[config.mk]
export PLATFORM = asap7
export DESIGN_NAME = uart_fifo_tx
export DESIGN_NICKNAME = d
export VERILOG_FILES = /design/src/rtl/uart_fifo_tx.sv
export SDC_FILE = /design/constraint.sdc
export NUM_CORES = 1
export LEC_CHECK = 0
export ABC_AREA = 1
export BUFFER_PORTS_ARGS = -buffer_cell BUFx2_ASAP7_75t_R
export CORE_UTILIZATION = 40
export CORNER = WC
export CTS_CLUSTER_DIAMETER = 5
export CTS_CLUSTER_SIZE = 12
export DETAILED_ROUTE_END_ITERATION = 12
export GPL_TIMING_DRIVEN = 0
export HOLD_SLACK_MARGIN = 8.0
export PLACE_DENSITY = 0.69
export SYNTH_ARGS = -nofsm -noshare
export SYNTH_HDL_FRONTEND = slang
export SYNTH_SLANG_ARGS = --single-unit
export TNS_END_PERCENT = 10
[constraint.sdc]
# times in ps, capacitances in fF
create_clock -name clk -period 800 [get_ports clk]
set_input_delay 120 -clock clk [delete_from_list [all_inputs] [get_ports clk]]
set_output_delay 120 -clock clk [all_outputs]
set_load 1 [all_outputs]
[src/rtl/uart_fifo_tx.sv]
// uart_fifo_tx
//   UART transmitter that pulls bytes from a first-word-fall-through FIFO and
//   sends each one as an LSB-first frame: start bit, 8 data bits, an optional
//   parity bit, then 1 or 2 stop bits. When the FIFO still holds data at the
//   end of the last stop bit, the next byte is fetched in that same cycle, so
//   consecutive frames follow each other with no idle gap.
//
// Parameters
//   CLK_FREQ    system clock frequency in Hz
//   BAUD_RATE   line bit rate; one bit lasts CLK_FREQ/BAUD_RATE clocks
//   PARITY_EN   1 inserts a parity bit after D7
//   PARITY_ODD  0 = even parity, 1 = odd parity
//   STOP_BITS   1 or 2 stop bits
//
// Ports
//   clk         system clock, rising edge
//   rst         synchronous reset, active low
//   fifo_empty  source FIFO empty flag
//   fifo_rdata  source FIFO head byte (valid while fifo_empty = 0)
//   fifo_rd     one-cycle pop strobe to the source FIFO
//   tx          serial line, idles high, registered
//   tx_busy     high while a frame is in flight, including the fetch cycle
//   tx_done     one-cycle pulse in the final cycle of the stop period

module uart_fifo_tx #(
    parameter int CLK_FREQ   = 100_000_000,
    parameter int BAUD_RATE  = 9600,
    parameter int PARITY_EN  = 0,
    parameter int PARITY_ODD = 0,
    parameter int STOP_BITS  = 1
) (
    input  logic       clk,
    input  logic       rst,
    input  logic       fifo_empty,
    input  logic [7:0] fifo_rdata,
    output logic       fifo_rd,
    output logic       tx,
    output logic       tx_busy,
    output logic       tx_done
);

    localparam int BIT_CYC = CLK_FREQ / BAUD_RATE;
    localparam int CNT_W   = (BIT_CYC > 1) ? $clog2(BIT_CYC) : 1;
    localparam logic [CNT_W-1:0] BAUD_LAST = CNT_W'(BIT_CYC - 1);
    localparam logic PAR_ODD_BIT = (PARITY_ODD != 0);

    typedef enum logic [2:0] {
        IDLE,
        START,
        DATA,
        PARITY,
        STOP
    } state_t;

    state_t           state;
    logic [CNT_W-1:0] baud_cnt;
    logic [2:0]       bit_idx;
    logic [7:0]       shreg;
    logic             par_bit;
    logic             tx_q;

    logic bit_end;
    logic stop_last;
    logic fetch;

    assign bit_end = (baud_cnt == BAUD_LAST);

    // In STOP the bit index counts stop bits, so the second stop bit is the
    // last one when two are configured.
    assign stop_last = (STOP_BITS < 2) || bit_idx[0];

    // A fetch happens either from IDLE or in the very last stop cycle; it is
    // combinational so the FIFO head is popped in the same cycle it is latched.
    assign fetch = rst && !fifo_empty &&
                   ((state == IDLE) || ((state == STOP) && bit_end && stop_last));

    assign fifo_rd = fetch;
    assign tx_busy = (state != IDLE) || fetch;
    assign tx_done = rst && (state == STOP) && bit_end && stop_last;
    assign tx      = tx_q;

    // Frame sequencer. The tx register is loaded with the value of the bit
    // that the next state will put on the line, so tx changes exactly on the
    // edge where the state changes and never glitches.
    always_ff @(posedge clk) begin
        if (!rst) begin
            state    <= IDLE;
            baud_cnt <= '0;
            bit_idx  <= '0;
            shreg    <= '0;
            par_bit  <= 1'b0;
            tx_q     <= 1'b1;
        end else begin
            case (state)
                IDLE: begin
                    tx_q     <= 1'b1;
                    baud_cnt <= '0;
                    bit_idx  <= '0;
                    if (fetch) begin
                        shreg   <= fifo_rdata;
                        par_bit <= (^fifo_rdata) ^ PAR_ODD_BIT;
                        state   <= START;
                        tx_q    <= 1'b0;
                    end
                end

                START: begin
                    if (bit_end) begin
                        baud_cnt <= '0;
                        bit_idx  <= '0;
                        state    <= DATA;
                        tx_q     <= shreg[0];
                    end else begin
                        baud_cnt <= baud_cnt + 1'b1;
                    end
                end

                DATA: begin
                    if (bit_end) begin
                        baud_cnt <= '0;
                        shreg    <= {1'b0, shreg[7:1]};
                        if (bit_idx == 3'd7) begin
                            bit_idx <= '0;
                            if (PARITY_EN != 0) begin
                                state <= PARITY;
                                tx_q  <= par_bit;
                            end else begin
                                state <= STOP;
                                tx_q  <= 1'b1;
                            end
                        end else begin
                            bit_idx <= bit_idx + 1'b1;
                            tx_q    <= shreg[1];
                        end
                    end else begin
                        baud_cnt <= baud_cnt + 1'b1;
                    end
                end

                PARITY: begin
                    if (bit_end) begin
                        baud_cnt <= '0;
                        bit_idx  <= '0;
                        state    <= STOP;
                        tx_q     <= 1'b1;
                    end else begin
                        baud_cnt <= baud_cnt + 1'b1;
                    end
                end

                STOP: begin
                    if (bit_end) begin
                        baud_cnt <= '0;
                        if (!stop_last) begin
                            bit_idx <= bit_idx + 1'b1;
                        end else if (fetch) begin
                            // Chain straight into the next frame.
                            bit_idx <= '0;
                            shreg   <= fifo_rdata;
                            par_bit <= (^fifo_rdata) ^ PAR_ODD_BIT;
                            state   <= START;
                            tx_q    <= 1'b0;
                        end else begin
                            bit_idx <= '0;
                            state   <= IDLE;
                            tx_q    <= 1'b1;
                        end
                    end else begin
                        baud_cnt <= baud_cnt + 1'b1;
                    end
                end

                default: begin
                    state    <= IDLE;
                    baud_cnt <= '0;
                    bit_idx  <= '0;
                    tx_q     <= 1'b1;
                end
            endcase
        end
    end

endmodule
==> results of run 1 <==
-- layout make-up --
class | count | area (um2) | share of cell area
buffer | 5 | 0.569 | 0.0197
clock buffer | 7 | 0.554 | 0.0192
inverter | 30 | 1.36 | 0.0470
multi-input combinational | 140 | 15.3 | 0.530
sequential | 29 | 8.46 | 0.293
tap | 58 | 1.69 | 0.0586
timing repair buffer | 13 | 0.948 | 0.0328
-- logic make-up (layout without fill, tap and decap cells) --
kind of cell,Yosys count,count (layout),share of synthesized area
simple gates,105,105,0.444
buf+inv,35,55,0.0750
compound gates,33,33,0.139
flops,29,29,0.329
xor+xnor,2,2,0.0125
-- power by group through the flow --
stage	Combinational [uW]	Sequential [uW]	Clock (uW)
2_1_floorplan	51.9	49.1	0
3_3_place_gp	57.6	49.6	0
3_5_place_dp	57.9	49.6	0
4_1_cts	58.1	48.1	19.2
5_1_grt	60.3	48.4	20.3
6_report	57.6	48.0	18.7
-- state kept, by name, summed over array words and instances (netlist names) --
signal and count:
bit_idx 3, shreg 8, baud_cnt 14, state 3
tx 1
-- layout by cell type (no fill, tap or decap), types with 2 or more instances in the layout --
master	instances
AOI21x1	4
AND2x4	3
AND3x4	9
OAI21x1	12
NOR2x2	11
NAND2x1	23
INVx1	28
AND3x1	9
NOR2x1	28
OA21x2	3
NAND3x1	3
BUFx2	20
AND2x2	12
DFFHQNx1	29
BUFx6f	2
AOI22x1	2
OR3x1	4
AO21x1	11
-- worst register-to-register path: cells and delay by family (launching register included) --
| family | cells | stage delay [ps] |
|---|---|---|
| buf+inv | 2 | 57 |
| flops | 1 | 106 |
| simple gates | 7 | 271 |
-- layer usage --
layer  track usage  share of wire  vias up
M1               -              -      677
M2          0.0955           0.41      834
M3           0.101           0.51       37
M4          0.0167          0.046       19
M5          0.0204          0.035        0
M6               0              0        0
M7               0              0        -
-- per-stage QoR --
stage | util | setup WS, ps | total power (uW)
detailed placement | 0.456 | 348 | 108
CTS | 0.464 | 272 | 125
floorplan | - | 375 | 101
global route | 0.464 | 258 | 129
finish | 0.464 | 277 | 124
global placement | 0.456 | 348 | 107
-- final timing paths --
kind	start	to	slack [ps]	cells after the start
setup / recovery	baud_cnt[0]$_SDFF_PP0_	tx_done	277	7
hold / removal	bit_idx[1]$_SDFFE_PN0P_	bit_idx[1]$_SDFFE_PN0P_	78	1
setup reg to reg	baud_cnt[0]$_SDFF_PP0_	baud_cnt[11]$_SDFF_PP0_	345	9
hold reg to reg	bit_idx[1]$_SDFFE_PN0P_	bit_idx[1]$_SDFFE_PN0P_	78	1
==> flow_summary.yaml, run 1 <==
run_status:
  status: "finished clean"
layout:
  nFillCells: 342
  fin_nets: 235
  layout.cells.non_filler: 282
  drive_gt1_frac: 0.308
  fin_area_um2: 28.9
  diodes: 0
  area_delta_synth_final_pct: 12.4
clock_tree:
  cts_hold_buf: 0
  clockRootBuffer: "BUFx2"
  cts_setup_buffers: 0
  clock-sinks: 29
  cts_resized: 0
  clock_path_buffers: 2
  clk-insertion-delay-late_ps: 73
  cts_made_buffers: 5
  h-tree-depth: 2
  clk_pin_slew_ps: 41
  cts_tree: "built"
synthesis:
  async_flop_share: 0
  yosysWarnings: 1
  synth-seq-cells: 29
  netlist.area_leader.share: 0.329
  synth_ff_type: "DFFHQNx1"
  yosysUniqueCellTypes: 28
  seq_area_frac_synth: 0.329
  yosysMostFrequentCell: "DFFHQNx1"
  avgSynthCellArea_um2: 0.126
  postSynthCellCount: 204
  synth_commonest_cells: "DFFHQNx1, INVx1, NOR2x1"
  yosysTopAreaCell: "DFFHQNx1"
  synth_fp_nets: 215
  yosys-top-cells-area: "DFFHQNx1, NOR2x1, NAND2x1"
  syn_area_um2: 25.7
drt:
  vias_per_cell: 5.56
  drc: 0
  drt_iter0_markers: 35
  drt-pass1-iter-count: 2
  vias: 1567
  routed_wl_um: 345
  wl_m4_um: 16
  ant_nets: 0
  wire_per_inst_um: 1.22
  drt-m2-wl_um: 140
  m3_length_um: 175
power_and_ir_drop:
  p_leak_uw: 0.344
  p_int_uw: 77.0
  seqPwrFrac: 0.386
  clkPwrFrac: 0.151
  switchingPower_uw: 47.0
  p_comb_frac: 0.463
  max-vdd-ir-drop_mv: 0.804
  power.density_nw_per_um2: 4310
  p_sw_frac: 0.378
die:
  die-area_um2: 100
  ios: 15
  initial_core_util: 0.413
  core-area_um2: 62.2
  die_h_um: 10.0
  num_rows: 29
  die_w_um: 10.0
hold_path:
  hold_class: "register to register"
setup_path:
  cp_data_arrival_time_ps: 403
  startpoint_type: "register"
  worstPathCellList: "NOR2x2 -> NAND2x2 -> INVx1 -> NAND2x1 -> NOR2x2 -> AND3x1 -> BUFx2"
  critPathBufInv: 2
  slowest_delay_ps: 106
  crit_fanout: 6
  slowest_stage: "DFFHQNx1"
  critPathTopFamily: "simple AND/OR/NAND/NOR gates"
  path_class: "register to output port"
  crit_required_ps: 680
  critPathCaptureType: "output port"
  cp_common_cell: "NOR2x2"
placement:
  hpwl_um: 273
  portBuffers: 13
  place_area_um2: 28.3
  dpl.cell_count: 275
  routabilityCongestion: 0.515
sta:
  final_max_slew_viol_count: 0
  period_minus_slack_ps: 523
  rsz0062_at_grt: "false"
  setup_viol: 0
  holdWs_ps: 78.2
  skew_ps: 6.85
  slew_headroom: 0.701
  worst_pin_slew_ps: 95.8
  hold_viol_final: 0
  setup_tns_ps: 0
  period_share: 0.653
  fmax_mhz: 1910
global_route:
  grt_pass1_vias: 1570
  grt_pass1_wl_um: 614
  gr-total-overflow: 0
  grt_usage: 0.0482
  grt_max_degree: 11
job:
  max_cap_violations: 0
No activity file was read; power rests on OpenSTA's default activity.
==> run 2: changes to the inputs <==
==> constraint.sdc (replaced) <==
# times in ps, capacitances in fF
create_clock -name clk -period 484 [get_ports clk]
set_input_delay 72.6 -clock clk [delete_from_list [all_inputs] [get_ports clk]]
set_output_delay 72.6 -clock clk [all_outputs]
set_load 1 [all_outputs]
==> run 2 against run 1 <==
  * Largest power group unchanged
  * Clock power grew 66%
  * Sequential power rose by 65%
  * Count of clock-buffer cells in the layout stayed put
  * Die area is the same
  * Via count about the same
  * Critical path depth down 1
==> flow_summary.yaml, run 2 (synthesis gave the netlist of run 1 again) <==
power_and_ir_drop:
  power.density_nw_per_um2: 7100
  p_leak_uw: 0.347
  fin_total_pwr_uw: 206
  max-vdd-ir-drop_mv: 1.33
placement:
  routabilityCongestion: 0.515
  hpwl_um: 273
  place_area_um2: 28.3
  portBuffers: 13
die:
  ios: 15
  die-area_um2: 100
  initial_core_util: 0.413
  num_rows: 29
  die_h_um: 10.0
  die_w_um: 10.0
  core-area_um2: 62.2
layout:
  area_delta_synth_final_pct: 13.0
  nFillCells: 344
  largest-register: "baud_cnt"
  diodes: 0
  fin_area_um2: 29.0
  multiInputGateArea_um2: 15.3
  fin_nets: 237
  final_cell_mix: "DFFHQNx1, INVx1, NOR2x1"
  drive_gt1_frac: 0.314
  biggestRegsByFlops: "baud_cnt (14), shreg (8)"
  area.sequential_um2: 8.46
  largest_reg_flops: 14
  layout_commonest_cell: "DFFHQNx1"
drt:
  routed_wl_um: 347
  drt_iter0_markers: 42
  drt-pass1-iter-count: 2
  drc: 0
  wire_per_inst_um: 1.22
  vias: 1566
  vias_per_cell: 5.51
  ant_nets: 0
clock_tree:
  h-tree-depth: 2
  clock-sinks: 29
  cts_hold_buf: 0
  cts_made_buffers: 5
  clk-insertion-delay-late_ps: 73
  cts_resized: 0
  cts_tree: "built"
  clockRootBuffer: "BUFx2"
  clock_path_buffers: 2
  cts_setup_buffers: 0
  clk_pin_slew_ps: 43
global_route:
  grt_use_m3: 0.101
  grt_max_degree: 11
  grt_pass1_wl_um: 614
  use_m4: 0.0167
  grt_usage: 0.0482
  grt_pass1_vias: 1570
  grt_util_m2: 0.0955
  grt.busiest_layer: "M3"
  gr-total-overflow: 0
setup_path:
  startpoint_type: "register"
  cp_common_cell: "NAND2x1"
  r2r_start: "state[1]$_SDFFE_PN0P_"
  crit_fanout: 4
  critPathBufInv: 1
  critPathCaptureType: "output port"
  slowest_delay_ps: 110
  worstPathCellList: "NAND2x1 -> NOR2x1 -> NAND2x1 -> NOR2x2 -> AND3x1 -> BUFx2"
  critPathTopFamily: "simple AND/OR/NAND/NOR gates"
  cp.depth: 6
  cp_data_arrival_time_ps: 384
  crit_required_ps: 411
  r2r-end: "shreg[7]$_SDFFE_PN0P_"
  path_class: "register to output port"
  slowest_stage: "DFFHQNx1"
  r2r_cells: 8
  rrSetupSlack_ps: 45
sta:
  setup_tns_ps: 0
  hold_viol_final: 0
  fmax_mhz: 2190
  period_minus_slack_ps: 456
  setup_viol: 0
  skew_ps: 6.85
  final_max_slew_viol_count: 0
  period_share: 0.943
  rsz0062_at_grt: "false"
  slew_headroom: 0.701
  worst_pin_slew_ps: 95.8
run_status:
  status: "finished clean"
job:
  max_cap_violations: 0
hold_path:
  hold_start: "rst"
  min_to: "state[1]$_SDFFE_PN0P_"
  hold_class: "input port to register"
  hold_path_depth: 2
## run 2: area by class of cell
| cell class | count | share of cell area |
|---|---|---|
| Buffer | 5 | 0.0196 |
| Clock buffer | 7 | 0.0191 |
| Inverter | 30 | 0.0467 |
| Multi-Input combinational cell | 140 | 0.527 |
| Sequential cell | 29 | 0.291 |
| Tap cell | 58 | 0.0583 |
| Timing Repair Buffer | 15 | 0.0377 |
## run 2: per-stage QoR
stage / cells / util / hold slack, ps / setup WS, ps
after CTS: 282 / 0.464 / 30.3 / 3.02
after floorplan: 204 / - / 76.2 / 59.2
after global routing: 284 / 0.467 / 28.4 / 7.08
after detailed placement: 275 / 0.456 / 79.9 / 35.1
after global placement: 275 / 0.456 / 78.7 / 32.6
final: 284 / 0.467 / 32.6 / 27.5
## run 2: worst max-delay path by stage
stage                      startpoint                      end  slack (ps)
6_report       baud_cnt[4]$_SDFF_PP0_                  tx_done          28
5_1_grt         state[1]$_SDFFE_PN0P_                  fifo_rd           7
4_1_cts        baud_cnt[0]$_SDFF_PP0_                  tx_done           3
3_5_place_dp   baud_cnt[0]$_SDFF_PP0_  baud_cnt[11]$_SDFF_PP0_          35
3_3_place_gp   baud_cnt[0]$_SDFF_PP0_  baud_cnt[11]$_SDFF_PP0_          33
2_1_floorplan  baud_cnt[0]$_SDFF_PP0_  baud_cnt[11]$_SDFF_PP0_          59
## run 2: power by group
group / switching, uW / internal (uW)
registers: 6.91 / 72.2
clock network: 18.3 / 12.7
logic: 52.7 / 42.8
total: 77.8 / 128
## run 2: metal layers
metal  part of all wire  vias up  routed length, um
M7                    0        -                  0
M6                    0        0                  0
M5                0.035        0                 12
M4                0.046       19                 16
M3                 0.51       35                177
M2                 0.40      831                140
M1                    -      681                  -
==> run 3: changes to the inputs <==
--- a/config.mk
+++ b/config.mk
@@ -7,6 +7,8 @@
 export LEC_CHECK = 0
 export ABC_AREA = 1
 export BUFFER_PORTS_ARGS = -buffer_cell BUFx2_ASAP7_75t_R
+export CELL_PAD_IN_SITES_DETAIL_PLACEMENT = 0
+export CELL_PAD_IN_SITES_GLOBAL_PLACEMENT = 1
 export CORE_UTILIZATION = 40
 export CORNER = WC
 export CTS_CLUSTER_DIAMETER = 5
@@ -14,7 +16,7 @@
 export DETAILED_ROUTE_END_ITERATION = 12
 export GPL_TIMING_DRIVEN = 0
 export HOLD_SLACK_MARGIN = 8.0
-export PLACE_DENSITY = 0.69
+export PLACE_DENSITY = 0.8
 export SYNTH_ARGS = -nofsm -noshare
 export SYNTH_HDL_FRONTEND = slang
 export SYNTH_SLANG_ARGS = --single-unit
==> run 3 against run 2 <==
  * Die area is the same
  * First-iteration DRC count down 52%
  * Maximum frequency down 0.59%
  * Largest cell class unchanged
  * Combinational power about the same
  * Cell count up 1.1%
  * Register-to-register slack got worse by 3 ps
  * Critical path type unchanged
==> flow_summary.yaml, run 3 (synthesis gave the netlist of run 1 again) <==
die:
  die-area_um2: 100
  num_rows: 29
  core-area_um2: 62.2
  die_w_um: 10.0
  initial_core_util: 0.413
  die_h_um: 10.0
  ios: 15
sta:
  rsz0062_at_grt: "false"
  hold_viol_final: 0
  period_minus_slack_ps: 459
  slew_headroom: 0.696
  skew_ps: 8.37
  setup_tns_ps: 0
  setup_viol: 0
  period_share: 0.949
  final_max_slew_viol_count: 0
  fmax_mhz: 2180
  worst_pin_slew_ps: 97.3
power_and_ir_drop:
  clkPwrFrac: 0.195
  fin_total_pwr_uw: 217
  seqPwrFrac: 0.364
  p_leak_uw: 0.357
  max-vdd-ir-drop_mv: 1.47
  p_comb_frac: 0.441
  p_int_uw: 138
  switchingPower_uw: 78.7
  power.density_nw_per_um2: 7380
  p_sw_frac: 0.362
global_route:
  grt_usage: 0.0483
  grt_pass1_vias: 1530
  gr-total-overflow: 0
  grt_pass1_wl_um: 615
  grt_max_degree: 11
clock_tree:
  clk_pin_slew_ps: 46
  h-tree-depth: 2
  clock_path_buffers: 2
  cts_resized: 0
  clock-sinks: 29
  cts_hold_buf: 0
  clockRootBuffer: "BUFx2"
  cts_made_buffers: 5
  clk-insertion-delay-late_ps: 75
  cts_tree: "built"
layout:
  largest_reg_flops: 14
  diodes: 0
  area_delta_synth_final_pct: 14.7
  layout_commonest_cell: "DFFHQNx1"
  nFillCells: 352
  final_cell_mix: "DFFHQNx1, INVx1, NOR2x1"
  fin_nets: 239
  biggestRegsByFlops: "baud_cnt (14), shreg (8)"
  drive_gt1_frac: 0.323
  largest-register: "baud_cnt"
drt:
  drt_iter0_markers: 20
  routed_wl_um: 351
  wl_m4_um: 18
  vias_per_cell: 5.41
  drt-pass1-iter-count: 2
  drc: 0
  ant_nets: 0
  wire_per_inst_um: 1.22
  vias: 1553
  m3_length_um: 166
  drt-m2-wl_um: 151
setup_path:
  r2r-end: "shreg[7]$_SDFFE_PN0P_"
  critPathCaptureType: "output port"
  path_class: "register to output port"
  crit_required_ps: 411
  setup.worst_path.end: "tx_done"
  setup.worst_path.start: "baud_cnt[4]$_SDFF_PP0_"
  r2r_cells: 8
  startpoint_type: "register"
  r2r_start: "state[1]$_SDFFE_PN0P_"
  crit_fanout: 4
  cp_data_arrival_time_ps: 387
  rrSetupSlack_ps: 43
  cp.depth: 6
  worstPathCellList: "NAND2x1 -> NOR2x1 -> NAND2x1 -> NOR2x2 -> AND3x1 -> BUFx2"
  cp_common_cell: "NAND2x1"
  slowest_delay_ps: 111
  slowest_stage: "DFFHQNx1"
  critPathTopFamily: "simple AND/OR/NAND/NOR gates"
  critPathBufInv: 1
placement:
  hpwl_um: 266
  portBuffers: 13
  routabilityCongestion: 0.533
hold_path:
  hold_class: "input port to register"
job:
  max_cap_violations: 0
run_status:
  status: "finished clean"
## run 3: power by group through the flow
stage	logic [uW]	clock network, uW	registers [uW]
3_5_place_dp	95.7	0	81.8
6_report	95.8	42.4	79.0
3_3_place_gp	95.1	0	81.9
2_1_floorplan	85.7	0	81.1
4_1_cts	96.8	43.2	79.1
5_1_grt	101	45.1	79.6
## run 3: stage by stage
stage	setup WS, ps	cells	utilization	cell area (um2)	hold WS (ps)
3_3_place_gp	32.3	275	0.456	28.3	78.2
5_1_grt	4.63	287	0.474	29.5	25.1
6_report	24.8	287	0.474	29.5	29.8
3_5_place_dp	34.7	275	0.456	28.3	78.7
4_1_cts	7.36	284	0.470	29.2	27.6
2_1_floorplan	59.2	204	-	25.7	76.2
## run 3: worst min path at each step
stage,startpoint,to,slack [ps],cells past startpoint
2_1_floorplan,bit_idx[1]$_SDFFE_PN0P_,bit_idx[1]$_SDFFE_PN0P_,76,1
6_report,rst,state[1]$_SDFFE_PN0P_,30,2
3_5_place_dp,bit_idx[1]$_SDFFE_PN0P_,bit_idx[1]$_SDFFE_PN0P_,79,1
3_3_place_gp,bit_idx[1]$_SDFFE_PN0P_,bit_idx[1]$_SDFFE_PN0P_,78,1
5_1_grt,rst,bit_idx[2]$_SDFFE_PN0P_,25,2
4_1_cts,rst,bit_idx[2]$_SDFFE_PN0P_,28,2
## run 3: final cells by class
type	instances	area (um2)	share of cell area
timing repair buffer	17	1.24	0.0421
buffer	5	0.569	0.0193
inverter	30	1.36	0.0460
tap	58	1.69	0.0574
clock buffer	8	0.846	0.0287
sequential	29	8.46	0.287
multi-input combinational	140	15.3	0.519
## run 3: repair_timing
| item | CTS | global route |
|---|---|---|
| pin swaps | 0 | 1 |
| setup endpoints to repair | 1 | 1 |
| hold endpoints to repair | 0 | 0 |
| setup buffers | 1 | 3 |
## run 3: worst reg2reg max path: stages (launching register included)
cell and delay [ps]:
DFFHQNx1 108, NAND2x1 49, NOR2x1 41, NAND3x1 41
AOI21x1 31, OAI21x1 53, BUFx6f 54, OAI21x1 25
NOR2x2 16
## run 3: per-layer routing
| layer | vias up | track usage | part of all wire |
|---|---|---|---|
| M1 | 686 | - | - |
| M2 | 814 | 0.103 | 0.43 |
| M3 | 36 | 0.0921 | 0.47 |
| M4 | 17 | 0.0180 | 0.051 |
| M5 | 0 | 0.0234 | 0.043 |
| M6 | 0 | 0 | 0 |
| M7 | - | 0 | 0 |
